**src/rtl/clock_ratio_monitor_pkg.sv**
```systemverilog
// Shared types and helpers for the divided-clock period monitor.
// Holds the FSM encoding, the default counter width and the saturation limit helper.
package clock_ratio_monitor_pkg;

    typedef enum logic {
        ST_IDLE    = 1'b0,
        ST_MEASURE = 1'b1
    } state_e;

    localparam int DEF_CNT_W = 16;

    function automatic int cnt_max(input int w);
        return (1 << w) - 1;
    endfunction

endpackage

```
**src/rtl/clock_ratio_monitor_sync_edge_detect.sv**
```systemverilog
// Two-flop synchroniser followed by a registered rising-edge pulse.
// The pulse is one clk_i cycle wide and appears 3 cycles after async_i rises.
module sync_edge_detect (
    input  logic clk_i,
    input  logic rst_ni,
    input  logic async_i,
    output logic edge_o
);

    logic meta_q;
    logic sync_q;
    logic prev_q;
    logic edge_q;

    always_ff @(posedge clk_i or negedge rst_ni) begin
        if (!rst_ni) begin
            meta_q <= 1'b0;
            sync_q <= 1'b0;
            prev_q <= 1'b0;
            edge_q <= 1'b0;
        end else begin
            meta_q <= async_i;
            sync_q <= meta_q;
            prev_q <= sync_q;
            edge_q <= sync_q & ~prev_q;
        end
    end

    assign edge_o = edge_q;

endmodule

```
**src/rtl/clock_ratio_monitor.sv**
```systemverilog
// Measures the period of a slow divided clock in CLK_IN cycles and reports it over valid/ready.
// Optional lock tracking is compiled in with `define CLOCK_RATIO_MONITOR_LOCK_EN.
module clock_ratio_monitor
    import clock_ratio_monitor_pkg::*;
#(
    parameter int CNT_W    = DEF_CNT_W,
    parameter int EXPECTED = 50,
    parameter int TOL      = 1,
    parameter int LOCK_N   = 4
) (
    input  logic             CLK_IN,
    input  logic             n_RST,
    input  logic             SLOW_IN,
    output logic [CNT_W-1:0] PERIOD,
    output logic             PERIOD_VALID,
    input  logic             PERIOD_READY,
    output logic             IN_TOL,
    output logic             OVERRUN,
    output logic             STALL,
    output logic             LOCKED,
    output state_e           STATE_DBG
);

    localparam logic [CNT_W-1:0]   CNT_MAX = CNT_W'(cnt_max(CNT_W));
    localparam logic [CNT_W-1:0]   CNT_ONE = CNT_W'(1);
    localparam logic signed [CNT_W:0] EXP_S = (CNT_W+1)'(EXPECTED);
    localparam logic signed [CNT_W:0] TOL_S = (CNT_W+1)'(TOL);

    state_e           state_q;
    logic [CNT_W-1:0] cnt_q;
    logic [CNT_W-1:0] period_q;
    logic             valid_q;
    logic             in_tol_q;
    logic             overrun_q;
    logic             stall_q;

    logic              edge_w;
    logic signed [CNT_W:0] diff_w;
    logic              in_tol_w;
    logic              meas_edge_w;
    logic              stall_evt_w;

    sync_edge_detect u_sync (
        .clk_i   (CLK_IN),
        .rst_ni  (n_RST),
        .async_i (SLOW_IN),
        .edge_o  (edge_w)
    );

    // One extra bit keeps cnt-EXPECTED from wrapping for any counter value.
    assign diff_w      = $signed({1'b0, cnt_q}) - EXP_S;
    assign in_tol_w    = (diff_w <= TOL_S) && (diff_w >= -TOL_S);
    assign meas_edge_w = (state_q == ST_MEASURE) && edge_w;
    assign stall_evt_w = (state_q == ST_MEASURE) && !edge_w && (cnt_q == CNT_MAX);

    // Handshake: a transfer happens on a rising CLK_IN edge where PERIOD_VALID and
    // PERIOD_READY are both 1; PERIOD/IN_TOL stay stable while VALID=1 and READY=0.
    always_ff @(posedge CLK_IN or negedge n_RST) begin
        if (!n_RST) begin
            state_q   <= ST_IDLE;
            cnt_q     <= '0;
            period_q  <= '0;
            valid_q   <= 1'b0;
            in_tol_q  <= 1'b0;
            overrun_q <= 1'b0;
            stall_q   <= 1'b0;
        end else begin
            if (valid_q && PERIOD_READY) begin
                valid_q <= 1'b0;
            end
            case (state_q)
                ST_IDLE: begin
                    if (edge_w) begin
                        state_q <= ST_MEASURE;
                        cnt_q   <= CNT_ONE;
                        stall_q <= 1'b0;
                    end
                end
                ST_MEASURE: begin
                    if (edge_w) begin
                        cnt_q <= CNT_ONE;
                        if (!valid_q || PERIOD_READY) begin
                            period_q <= cnt_q;
                            in_tol_q <= in_tol_w;
                            valid_q  <= 1'b1;
                        end else begin
                            overrun_q <= 1'b1;
                        end
                    end else if (cnt_q == CNT_MAX) begin
                        stall_q <= 1'b1;
                        state_q <= ST_IDLE;
                    end else begin
                        cnt_q <= cnt_q + CNT_ONE;
                    end
                end
                default: state_q <= ST_IDLE;
            endcase
        end
    end

`ifdef CLOCK_RATIO_MONITOR_LOCK_EN
    localparam int RUN_W = $clog2(LOCK_N + 1);

    logic [RUN_W-1:0] run_q;
    logic             locked_q;

    // Every measured period counts toward lock, including ones dropped by backpressure.
    always_ff @(posedge CLK_IN or negedge n_RST) begin
        if (!n_RST) begin
            run_q    <= '0;
            locked_q <= 1'b0;
        end else if (meas_edge_w) begin
            if (in_tol_w) begin
                if (run_q >= RUN_W'(LOCK_N - 1)) begin
                    locked_q <= 1'b1;
                end
                if (run_q != RUN_W'(LOCK_N)) begin
                    run_q <= run_q + RUN_W'(1);
                end
            end else begin
                run_q    <= '0;
                locked_q <= 1'b0;
            end
        end else if (stall_evt_w) begin
            run_q    <= '0;
            locked_q <= 1'b0;
        end
    end

    assign LOCKED = locked_q;
`else
    assign LOCKED = 1'b0;
`endif

    assign PERIOD       = period_q;
    assign PERIOD_VALID = valid_q;
    assign IN_TOL       = in_tol_q;
    assign OVERRUN      = overrun_q;
    assign STALL        = stall_q;
    assign STATE_DBG    = state_q;

endmodule

```
**config.mk**
```make
export PLATFORM = ihp-sg13g2
export DESIGN_NAME = clock_ratio_monitor
export DESIGN_NICKNAME = d
export VERILOG_FILES = /design/src/rtl/clock_ratio_monitor_pkg.sv /design/src/rtl/clock_ratio_monitor_sync_edge_detect.sv /design/src/rtl/clock_ratio_monitor.sv
export SDC_FILE = /design/constraint.sdc
export NUM_CORES = 1
export LEC_CHECK = 0
export ABC_CLOCK_PERIOD_IN_PS = 1600
export BUFFER_PORTS_ARGS = -buffer_cell sg13g2_buf_2
export CORE_MARGIN = 20
export CORE_UTILIZATION = 46
export CTS_CLUSTER_DIAMETER = 60
export DETAILED_ROUTE_END_ITERATION = 16
export MAX_ROUTING_LAYER = Metal4
export PLACE_DENSITY = 0.68
export SYNTH_ARGS = -nofsm -noshare
export SYNTH_HDL_FRONTEND = slang
export SYNTH_SLANG_ARGS = --single-unit
```
**constraint.sdc**
```tcl
create_clock -name CLK_IN -period 1.6 [get_ports CLK_IN]
set_clock_uncertainty 0.05 [all_clocks]
set_input_delay 0.16 -clock CLK_IN [delete_from_list [all_inputs] [get_ports CLK_IN]]
set_output_delay 0.16 -clock CLK_IN [all_outputs]
set_load 0.02 [all_outputs]
```
==> impl_summary.log, run 1 <==
INFO  metric maxCapViolations = 0
INFO  metric metal2_usage = 0.126
INFO  metric placeableCoreArea = 6670 um2
INFO  metric synth_seq_area_share = 0.615
INFO  metric post-dp-hpwl = 4010 um
INFO  metric layout-drive-gt1-share = 0.192
INFO  metric vdd_drop_max = 0.00536 V
INFO  metric postSynthCellCount = 154
INFO  metric start_util = 0.490
INFO  metric drt-metal2-wl = 2860 um
INFO  metric simple_gate_area_share_of_the_yosys_netlist = 0.181
INFO  metric via_density_per_instance = 6.45
INFO  metric critical_path.endpoint_type = register
INFO  metric first_global_vias = 1378
INFO  metric areaGrowthSynthToFinish = 14.2%
INFO  metric tritoncts_clock_tree = done
INFO  metric antenna_found_initial = 0
INFO  metric max-clock-path-buffers = 2
INFO  metric timing.final.setup_violations = 0
INFO  metric globalRoute.busiestLayer = Metal2
INFO  metric timing.slew.headroom = 0.828
INFO  metric drv_fanout = 0
INFO  metric use_metal4 = 0
INFO  metric hold-worst-slack = 0.100 ns
INFO  metric worst_path_max_stage_delay = 0.41 ns
INFO  metric finalMaxSlewViolations = 0
INFO  metric drt.antenna.violating_nets = 0
INFO  metric main_combinational_cell_family_by_area_after_synthesis = simple AND/OR/NAND/NOR gates
INFO  metric status = complete, no violations
INFO  metric dr_wl_metal4 = 59 um
INFO  metric synth_compound_gate_area_share = 0.0717
INFO  metric cts.repair.resized = 0
INFO  metric clock_tree.htree_level_count = 3
INFO  metric total_leakage_power = 0.201 uW
INFO  metric crit_path_top_delay_cell = sg13g2_nor4_2
INFO  metric synth_flop_cell = sg13g2_dfrbpq_1
INFO  metric postLayoutSetupSlackWorst = 0.190 ns
INFO  metric worst_pin_slew = 0.431 ns
INFO  metric critical_path_source_type = register
INFO  metric ys.warnings.count = 1
INFO  metric fin_crit_sh = 0.881
INFO  metric floorplan.die_area = 15400 um2
INFO  metric die_height = 124 um
INFO  metric hold_class = primary input to asynchronous set/reset pin
INFO  metric netlist-cell-type-count = 28
INFO  metric clk-insertion-delay-late = 0.22 ns
INFO  metric root_buffer = sg13g2_buf_4
INFO  metric finalInstanceArea = 3730 um2
INFO  metric globalRoute.totalOverflow = 0
INFO  metric synthesis.area = 3270 um2
INFO  metric grt_first_pass_wirelength = 8720 um
INFO  metric timing_worst_setup_path_type = register to register
INFO  metric post-route-drc-count = 0
INFO  metric grtUsagemetal3 = 0.0818
INFO  metric synthMuxAreaShare = 0.0894
INFO  metric crit_path_max_delay_family = simple AND/OR/NAND/NOR gates
INFO  metric routed-wl-metal3 = 2480 um
INFO  metric synth_xor_area_frac = 0.00889
INFO  metric clock_sink_count = 41
INFO  metric grt_start_max_net_pins = 9
INFO  metric timing.critical_path.fanout_max = 8
INFO  metric ff_latch_area = 2010 um2
INFO  metric first_iter_violations = 32
INFO  metric crit_buf_inv = 0
INFO  metric antenna-diode-count = 0
INFO  metric dpl-instance-area = 3540 um2
INFO  metric layout.cells.most_common_list = 41 x sg13g2_dfrbpq_1, 25 x sg13g2_buf_2, 15 x sg13g2_mux2_1, 14 x sg13g2_inv_1, 13 x sg13g2_buf_1
INFO  metric syn-num-nets = 158
INFO  metric portBuffers = 24
INFO  metric p_per_area = 595 nW/um2
INFO  metric post-place-cells = 186
INFO  metric via_count = 1310
INFO  metric fin_setup_tns = 0 ns
INFO  metric pre_cts_ws = 0.248 ns
INFO  metric drtPass1Iterations = 4
INFO  metric wire_length_after_detailed_routing = 5400 um
INFO  metric number_of_well_taps = 0
INFO  metric grt_use_total = 0.0704
INFO  metric globalplace.congestion = 0.622
INFO  metric reg_clk_slew_reported_paths = 0.04 ns
INFO  metric clock.fmax = 709 MHz
INFO  metric synth_area_per_cell = 21.2 um2
INFO  metric layout.cells.most_common = sg13g2_dfrbpq_1
INFO  metric stdcell_count = 203
INFO  metric worstPathRequired = 1.64 ns
INFO  metric design.portCount = 26
INFO  metric layout_min_cycle_time = 1.41 ns
INFO  metric total_count_of_hold_check_failures_in_the_final_report = 0
INFO  metric tritoncts.num_buffers = 9
INFO  metric grt_setup_unrepaired = no
INFO  metric die_wd = 124 um
INFO  metric nFillCells = 367
INFO  metric number_of_core_rows = 21
INFO  metric cp_data_arrival_time = 1.45 ns
INFO  metric route.detailed.wl_per_inst = 26.6 um
INFO  metric synth_seq_cells = 41
INFO  metric multi_input_area = 1140 um2
INFO  metric crit_chain = nand4_1, nor4_2, or3_1, nand3_1
INFO  metric design.final.nets = 202
==> final cells by class <==
| type | instances | area share |
|---|---|---|
| Sequential cell | 41 | 0.539 |
| Multi-Input combinational cell | 98 | 0.307 |
| Timing Repair Buffer | 40 | 0.0968 |
| Clock buffer | 9 | 0.0350 |
| Clock inverter | 7 | 0.0102 |
| Inverter | 7 | 0.0102 |
| Tie cell | 1 | 0.00195 |
==> sequential cells by signal, indices dropped and copies added, names as in the netlist <==
signal,cells
IN_TOL,1
u_sync.prev_q,1
u_sync.sync_q,1
u_sync.meta_q,1
cnt_q,16
PERIOD,16
STALL,1
OVERRUN,1
PERIOD_VALID,1
u_sync.edge_o,1
STATE_DBG,1
==> worst register-to-register path: stages, from the launching register on <==
cell,delay (ns)
sg13g2_dfrbpq_1,0.25
sg13g2_nand4_1,0.31
sg13g2_nor4_2,0.41
sg13g2_or3_1,0.17
sg13g2_nand3_1,0.09
==> layer usage <==
layer,share of wire,vias up
Metal1,-,687
Metal2,0.53,611
Metal3,0.46,12
Metal4,0.011,0
Metal5,0,-
==> report_power, final <==
| group | switching (uW) | internal, uW |
|---|---|---|
| Clock | 230 | 220 |
| Sequential | 45.6 | 1500 |
| Combinational | 118 | 108 |
==> synthesized netlist by cell type (2+ instances only) <==
cell type        instances  share of area
sg13g2_a21o_1            3          0.012
sg13g2_and4_1            8          0.036
sg13g2_nor3_2            2          0.010
sg13g2_dfrbpq_1         41           0.62
sg13g2_a21oi_1          12          0.033
sg13g2_buf_1             6          0.013
sg13g2_nor2_1            4         0.0089
sg13g2_nand3_1           6          0.017
sg13g2_nor3_1            6          0.017
sg13g2_inv_1             7          0.012
sg13g2_nand4_1           9          0.030
sg13g2_nor4_1            3          0.010
sg13g2_or2_1             2         0.0056
sg13g2_o21ai_1           8          0.022
sg13g2_mux2_1           15          0.083
sg13g2_nand2_1           6          0.013
sg13g2_and2_1            2         0.0056
sg13g2_nor2b_1           4          0.011
==> stage by stage <==
| stage | util | power [uW] |
|---|---|---|
| 6_report | 0.559 | 2220 |
| 3_3_place_gp | 0.531 | 1780 |
| 5_1_grt | 0.559 | 2310 |
| 2_1_floorplan | - | 1710 |
| 4_1_cts | 0.559 | 2240 |
| 3_5_place_dp | 0.531 | 1790 |
==> repair_timing <==
action,4_1_cts,5_1_grt
hold endpoints to repair,1,0
setup buffers,0,0
hold buffers,1,0
==> kinds of logic after synthesis <==
logic type	after synthesis
AND/OR/NAND/NOR	56
XOR/XNOR	2
buffers and inverters	14
AO/OA/AOI/OAI	24
multiplexers	16
flip-flops	41
other	1
==> path summary, 6_finish.rpt <==
path | slack, ns | to | start | cells past startpoint
min in group CLK_IN | 0.10 | PERIOD_VALID | PERIOD_READY | 3
min | 0.10 | PERIOD[0] | n_RST | 1
min reg2reg | 0.15 | u_sync.sync_q | u_sync.meta_q | 0
max in group asynchronous | 0.95 | PERIOD[4] | n_RST | 3
max | 0.19 | cnt_q[0] | cnt_q[6] | 4
max reg2reg | 0.19 | cnt_q[0] | cnt_q[6] | 4
Power figures use the tool's default switching activity.
==> run 2, diff against run 1 <==
--- a/config.mk
+++ b/config.mk
@@ -15,4 +15,5 @@
 export PLACE_DENSITY = 0.68
 export SYNTH_ARGS = -nofsm -noshare
 export SYNTH_HDL_FRONTEND = slang
+export SYNTH_HIERARCHICAL = 1
 export SYNTH_SLANG_ARGS = --single-unit
==> impl_summary.log, run 2 <==
INFO  metric via_count = 1339 (+2.2%)
INFO  metric internal_power = 1810 uW (-0.80%)
INFO  metric clock.fmax = 753 MHz (+6.1%)
INFO  metric grt_start_max_net_pins = 9 (unchanged)
INFO  metric yosysTopAreaCellShare = 0.621 (+0.00586)
INFO  metric layout_min_cycle_time = 1.33 ns (-0.0817 ns)
INFO  metric seq_power_share = 0.703 (+0.008)
INFO  metric nFillCells = 356 (-3.0%)
INFO  metric globalplace.congestion = 0.620 (-0.43%)
INFO  metric grt_setup_unrepaired = no
INFO  metric vdd_drop_max = 0.00943 V (+76%)
INFO  metric design.final.nets = 207 (+2.5%)
INFO  metric synth.largest_area_cell = sg13g2_dfrbpq_1
INFO  metric timing_worst_setup_path_type = register to register
INFO  metric synthesis.area = 3240 um2 (-0.94%)
INFO  metric finalMaxSlewViolations = 0 (unchanged)
INFO  metric grt_use_total = 0.0751 (+0.00468)
INFO  metric total_leakage_power = 0.202 uW (+0.56%)
INFO  metric status = complete, no violations
INFO  metric first_global_vias = 1396 (+1.3%)
INFO  metric netlist_top_cells_area = sg13g2_dfrbpq_1 62%, sg13g2_mux2_1 10%, sg13g2_a21oi_1 3.6%, sg13g2_nor2_1 3.1%, sg13g2_nor4_1 2.4%
INFO  metric via_density_per_instance = 6.44 (-0.24%)
INFO  metric synth.top_cells.by_count = 41 x sg13g2_dfrbpq_1, 18 x sg13g2_mux2_1, 14 x sg13g2_nor2_1
INFO  metric cts.repair.resized = 0 (unchanged)
INFO  metric synth_area_per_cell = 20.3 um2 (-4.1%)
INFO  metric clock_tree.htree_level_count = 3 (unchanged)
INFO  metric crit_buf_inv = 0 (unchanged)
INFO  metric synth_seq_area_share = 0.621 (+0.00586)
INFO  metric areaGrowthSynthToFinish = 15.1%
INFO  metric critical_path.endpoint_type = register
INFO  metric postSynthCellCount = 159 (+3.2%)
INFO  metric route.detailed.wl_per_inst = 26.6 um (about the same)
INFO  metric fin_crit_sh = 0.830 (-0.0510)
INFO  metric leading_cell_type_by_number_of_instances_after_synthesis = sg13g2_dfrbpq_1
INFO  metric pre_cts_ws = 0.302 ns (+0.0537 ns)
INFO  metric pwr-share-clk = 0.205 (+0.002)
INFO  metric switching_share = 0.177 (-0.000247)
INFO  metric layout.cells.most_common_list = 41 x sg13g2_dfrbpq_1, 24 x sg13g2_buf_2, 18 x sg13g2_mux2_1, 17 x sg13g2_inv_1, 14 x sg13g2_nor2_1
INFO  metric rr_startpoint = cnt_q[4]
INFO  metric maxCapViolations = 0 (unchanged)
INFO  metric max-clock-path-buffers = 2 (unchanged)
INFO  metric worst_path_max_stage_delay = 0.28 ns (-0.13 ns)
INFO  metric syn-num-nets = 163 (+3.2%)
INFO  metric total_count_of_hold_check_failures_in_the_final_report = 0 (unchanged)
INFO  metric wire_length_after_detailed_routing = 5540 um (+2.5%)
INFO  metric timing.final.setup_violations = 0 (unchanged)
INFO  metric die_wd = 124 um (-0.32%)
INFO  metric start_util = 0.488 (-0.00184)
INFO  metric drt.antenna.violating_nets = 0 (unchanged)
INFO  metric timing.slew.headroom = 0.825 (-0.00289)
INFO  metric antenna-diode-count = 0 (unchanged)
INFO  metric design.portCount = 26 (unchanged)
INFO  metric tritoncts_clock_tree = done
INFO  metric crit_path_max_delay_family = simple AND/OR/NAND/NOR gates
INFO  metric number_of_core_rows = 21 (unchanged)
INFO  metric cp_data_arrival_time = 1.39 ns (-0.06 ns)
INFO  metric ys.warnings.count = 4 (+3)
INFO  metric globalRoute.totalOverflow = 0 (unchanged)
INFO  metric critical_path_source_type = register
INFO  metric timing.critical_path.fanout_max = 6 (-2)
INFO  metric layout.cells.most_common = sg13g2_dfrbpq_1
INFO  metric reg_clk_slew_reported_paths = 0.05 ns (about the same)
INFO  metric finalInstanceArea = 3720 um2 (-0.15%)
INFO  metric root_buffer = sg13g2_buf_4
INFO  metric hold_class = primary input to asynchronous set/reset pin
INFO  metric fin_setup_tns = 0 ns (unchanged)
INFO  metric first_iter_violations = 84 (+160%)
INFO  metric clk-insertion-delay-late = 0.23 ns (about the same)
INFO  metric ff2ff_setup_slack = 0.27 ns (+0.08 ns)
INFO  metric antenna_found_initial = 0 (unchanged)
INFO  metric crit_chain = nand4_1, or3_1, nor3_1, mux2_1
INFO  metric synth_flop_cell = sg13g2_dfrbpq_1
INFO  metric ff_latch_area = 2010 um2 (unchanged)
INFO  metric p_per_area = 591 nW/um2 (-0.68%)
INFO  metric grt_first_pass_wirelength = 9120 um (+4.5%)
INFO  metric drtPass1Iterations = 4 (unchanged)
INFO  metric crit_path_top_delay_cell = sg13g2_nand4_1
INFO  metric postLayoutSetupSlackWorst = 0.271 ns (+0.0817 ns)
INFO  metric post-dp-hpwl = 4170 um (+3.9%)
INFO  metric worst-r2r-cell-count = 4 (unchanged)
INFO  metric synth_seq_cells = 41 (unchanged)
INFO  metric die_height = 124 um (-0.32%)
INFO  metric clock_sink_count = 41 (unchanged)
INFO  metric switching_power = 390 uW (-0.97%)
INFO  metric portBuffers = 24 (unchanged)
INFO  metric rr_endpoint = cnt_q[11]
INFO  metric post-route-drc-count = 0 (unchanged)
INFO  metric dpl-instance-area = 3540 um2 (-0.15%)
INFO  metric worst_pin_slew = 0.438 ns (+0.00724 ns)
INFO  metric floorplan.die_area = 15300 um2 (-0.64%)
INFO  metric tritoncts.num_buffers = 9 (unchanged)
INFO  metric number_of_well_taps = 0 (unchanged)
INFO  metric placeableCoreArea = 6630 um2 (-0.57%)
INFO  metric multi_input_area = 1120 um2 (-2.5%)
INFO  metric worstPathRequired = 1.66 ns (+0.02 ns)
INFO  metric comb_power_share = 0.092 (-0.010)
INFO  metric layout-drive-gt1-share = 0.183 (-0.00943)
INFO  metric netlist-cell-type-count = 24 (-14%)
INFO  metric drv_fanout = 0 (unchanged)
==> run 2: cell types whose count changed in the layout (fill, tap and decap cells not counted), sizes merged, moves of 3 or more <==
cell | before | now
inv | 14 | 17
and4 | 8 | 4
mux2 | 16 | 19
nor4 | 4 | 7
nand4 | 9 | 2
nor2 | 4 | 14
==> run 2: stage by stage <==
step / utilization / total power (uW) / hold slack (ns) / std cells
floorplan: - / 1670 / 0.134 / 159
CTS: 0.562 / 2220 / 0.0981 / 208
global placement: 0.534 / 1760 / 0.137 / 191
global route: 0.562 / 2290 / 0.0909 / 208
finish: 0.562 / 2200 / 0.106 / 208
detailed placement: 0.534 / 1770 / 0.139 / 191
==> run 2: worst max path at each step <==
stage,end,slack [ns],from,cells past startpoint
global route,cnt_q[11],0.19,cnt_q[6],4
global placement,cnt_q[11],0.32,cnt_q[6],4
floorplan,cnt_q[12],0.47,cnt_q[6],4
CTS,cnt_q[11],0.28,cnt_q[6],4
finish,cnt_q[11],0.27,cnt_q[4],4
detailed placement,cnt_q[11],0.30,cnt_q[6],4
==> run 2: cell families after synthesis <==
logic type | count (synthesis) | share of synthesized area
compound gates | 24 | 0.0707
buf+inv | 16 | 0.0320
flops | 41 | 0.621
mux | 19 | 0.107
other cells | 1 | 0.00224
simple gates | 58 | 0.167
==> run 2: power by group through the flow <==
stage | Sequential [uW] | Clock (uW) | Combinational, uW
after floorplan | 1580 | 0 | 93.5
after global placement | 1560 | 0 | 202
after detailed placement | 1560 | 0 | 204
after CTS | 1550 | 465 | 207
after global routing | 1550 | 511 | 223
final | 1550 | 451 | 202
==> run 2: routing by layer <==
layer / global-route usage / routed length (um) / vias to the layer above
Metal5: - / 0 / -
Metal4: 0.00152 / 253 / 0
Metal3: 0.0875 / 2590 / 43
Metal2: 0.132 / 2690 / 610
Metal1: - / - / 686
==> run 2: timing repair <==
item,in CTS,in global routing
endpoints found under the hold margin,1,0
setup buffers,0,0
hold buffers,1,0
==> run 2: layout make-up <==
type / instances / share of cell area
sequential: 41 / 0.539
multi-input combinational: 101 / 0.300
timing repair buffer: 39 / 0.0989
clock buffer: 9 / 0.0351
inverter: 10 / 0.0146
clock inverter: 7 / 0.0102
tie: 1 / 0.00195
==> run 3, diff against run 2 <==
--- a/config.mk
+++ b/config.mk
@@ -5,7 +5,7 @@
 export SDC_FILE = /design/constraint.sdc
 export NUM_CORES = 1
 export LEC_CHECK = 0
-export ABC_CLOCK_PERIOD_IN_PS = 1600
+export ABC_CLOCK_PERIOD_IN_PS = 1260
 export BUFFER_PORTS_ARGS = -buffer_cell sg13g2_buf_2
 export CORE_MARGIN = 20
 export CORE_UTILIZATION = 46
==> constraint.sdc (replaced) <==
create_clock -name CLK_IN -period 1.26 [get_ports CLK_IN]
set_clock_uncertainty 0.05 [all_clocks]
set_input_delay 0.126 -clock CLK_IN [delete_from_list [all_inputs] [get_ports CLK_IN]]
set_output_delay 0.126 -clock CLK_IN [all_outputs]
set_load 0.02 [all_outputs]
==> impl_summary.log, run 3 (synthesis results as in run 2) <==
INFO  metric via_density_per_instance = 6.19 (-3.8%)
INFO  metric worst_pin_slew = 0.233 ns (-0.205 ns)
INFO  metric antenna_found_initial = 0 (unchanged)
INFO  metric areaGrowthSynthToFinish = 18.1%
INFO  metric die_height = 124 um (unchanged)
INFO  metric total_leakage_power = 0.194 uW (-4.1%)
INFO  metric timing_worst_setup_path_type = register to register
INFO  metric layout.cells.most_common = sg13g2_dfrbpq_1
INFO  metric start_util = 0.488 (unchanged)
INFO  metric antenna-diode-count = 0 (unchanged)
INFO  metric pre_cts_ws = 0.0871 ns (-0.215 ns)
INFO  metric portBuffers = 24 (unchanged)
INFO  metric grt_use_total = 0.0747 (-0.000456)
INFO  metric clk-insertion-delay-late = 0.23 ns (about the same)
INFO  metric timing.final.setup_violations = 0 (unchanged)
INFO  metric wire_length_after_detailed_routing = 5580 um (+0.79%)
INFO  metric die_wd = 124 um (unchanged)
INFO  metric status = complete, no violations
INFO  metric route.detailed.wl_per_inst = 25.0 um (-6.0%)
INFO  metric layout.cells.most_common_list = 41 x sg13g2_dfrbpq_1, 27 x sg13g2_buf_1, 25 x sg13g2_buf_2, 18 x sg13g2_mux2_1, 17 x sg13g2_inv_1
INFO  metric total_count_of_hold_check_failures_in_the_final_report = 0 (unchanged)
INFO  metric grt_first_pass_wirelength = 9100 um (-0.16%)
INFO  metric tritoncts_clock_tree = done
INFO  metric fin_setup_tns = 0 ns (unchanged)
INFO  metric fin_crit_sh = 0.925 (+0.0950)
INFO  metric via_count = 1381 (+3.1%)
INFO  metric dpl-instance-area = 3620 um2 (+2.4%)
INFO  metric layout_min_cycle_time = 1.17 ns (-0.163 ns)
INFO  metric postLayoutSetupSlackWorst = 0.0940 ns (-0.177 ns)
INFO  metric globalRoute.totalOverflow = 0 (unchanged)
INFO  metric globalplace.congestion = 0.610 (-1.6%)
INFO  metric critical_path_source_type = register
INFO  metric metal2_usage = 0.130 (-0.00182)
INFO  metric cp_data_arrival_time = 1.21 ns (-0.18 ns)
INFO  metric drt.antenna.violating_nets = 0 (unchanged)
INFO  metric number_of_core_rows = 21 (unchanged)
INFO  metric grt_start_max_net_pins = 9 (unchanged)
INFO  metric stdcell_count = 223 (+7.2%)
INFO  metric number_of_well_taps = 0 (unchanged)
INFO  metric drv_fanout = 0 (unchanged)
INFO  metric post-dp-hpwl = 4270 um (+2.5%)
INFO  metric internal_power = 2300 uW (+27%)
INFO  metric post-cts-setup-buffer-count = 0 (unchanged)
INFO  metric reg_clk_slew_reported_paths = 0.05 ns (about the same)
INFO  metric finalMaxSlewViolations = 0 (unchanged)
INFO  metric switching_power = 500 uW (+28%)
INFO  metric hold_class = primary input to asynchronous set/reset pin
INFO  metric pwr-share-clk = 0.204 (about the same)
INFO  metric clock.fmax = 858 MHz (+14%)
INFO  metric nFillCells = 356 (unchanged)
INFO  metric first_iter_violations = 62 (-26%)
INFO  metric layout-drive-gt1-share = 0.175 (-0.00780)
INFO  metric critical_path.endpoint_type = register
INFO  metric clock_sink_count = 41 (unchanged)
INFO  metric comb_power_share = 0.104 (+0.012)
INFO  metric floorplan.die_area = 15300 um2 (unchanged)
INFO  metric timing.slew.headroom = 0.907 (+0.0817)
INFO  metric worstPathRequired = 1.31 ns (-0.35 ns)
INFO  metric design.final.nets = 222 (+7.2%)
INFO  metric seq_power_share = 0.693 (-0.010)
INFO  metric drtPass1Iterations = 4 (unchanged)
INFO  metric grtUsagemetal3 = 0.0889 (+0.00137)
INFO  metric timing.critical_path.fanout_max = 6 (unchanged)
INFO  metric design.portCount = 26 (unchanged)
INFO  metric vdd_drop_max = 0.00795 V (-16%)
INFO  metric max-clock-path-buffers = 2 (unchanged)
INFO  metric root_buffer = sg13g2_buf_4
INFO  metric use_metal4 = 0 (-0.00152)
INFO  metric finalInstanceArea = 3820 um2 (+2.6%)
INFO  metric first_global_vias = 1437 (+2.9%)
INFO  metric post-place-cells = 206 (+7.9%)
INFO  metric globalRoute.busiestLayer = Metal2
INFO  metric placeableCoreArea = 6630 um2 (unchanged)
INFO  metric hold-worst-slack = 0.0746 ns (-0.0314 ns)
INFO  metric clock_tree.htree_level_count = 3 (unchanged)
INFO  metric tritoncts.num_buffers = 9 (unchanged)
INFO  metric grt_setup_unrepaired = no
INFO  metric p_per_area = 735 nW/um2 (+24%)
INFO  metric post-route-drc-count = 0 (unchanged)
INFO  metric maxCapViolations = 0 (unchanged)
INFO  metric switching_share = 0.178 (+0.000900)
## run 3: layout make-up
class                      count  area [um2]  area share
clock buffer                   9         131      0.0342
multi-input combinational    101        1130       0.295
sequential                    41        2010       0.526
tie                            1        7.26     0.00190
clock inverter                 7        38.1     0.00998
timing repair buffer          54         454       0.119
inverter                      10        54.4      0.0143
## run 3: worst max-delay path, stage by stage (launching register included)
cell and delay (ns):
sg13g2_dfrbpq_1 0.23, sg13g2_nand4_1 0.15, sg13g2_buf_1 0.13, sg13g2_nor4_1 0.21, sg13g2_a21oi_1 0.15, sg13g2_a21oi_1 0.11
## run 3: worst paths after layout
check | from | depth (start not counted) | slack (ns) | to
worst max-delay path | cnt_q[4] | 5 | 0.09 | cnt_q[2]
worst min-delay path | n_RST | 1 | 0.07 | cnt_q[3]
worst max register to register | cnt_q[4] | 5 | 0.09 | cnt_q[2]
worst min register to register | u_sync/meta_q | 0 | 0.15 | u_sync/sync_q
max in group asynchronous | n_RST | 3 | 0.78 | cnt_q[12]
min in group CLK_IN | PERIOD_READY | 3 | 0.08 | PERIOD_VALID
## run 3: per-layer routing
| layer | wire [um] | vias up |
|---|---|---|
| Metal5 | 0 | - |
| Metal2 | 2870 | 640 |
| Metal1 | - | 718 |
| Metal4 | 95 | 0 |
| Metal3 | 2610 | 23 |
## run 3: what timing repair did
item,in CTS,in global routing
hold endpoints to repair,1,0
gates resized for setup,0,1
setup endpoints to repair,0,1
hold buffers,1,0
## run 3: power by group through the flow
stage | combinational (uW) | sequential (uW) | clock (uW)
after global routing | 319 | 1950 | 639
final | 291 | 1940 | 571
after global placement | 288 | 1960 | 0
after floorplan | 119 | 2000 | 0
after detailed placement | 293 | 1970 | 0
after CTS | 297 | 1940 | 589
## run 3: through the flow
step	total power, uW	util
after global placement	2250	0.547
after floorplan	2120	-
final	2810	0.576
after global routing	2910	0.576
after CTS	2830	0.574
after detailed placement	2260	0.547
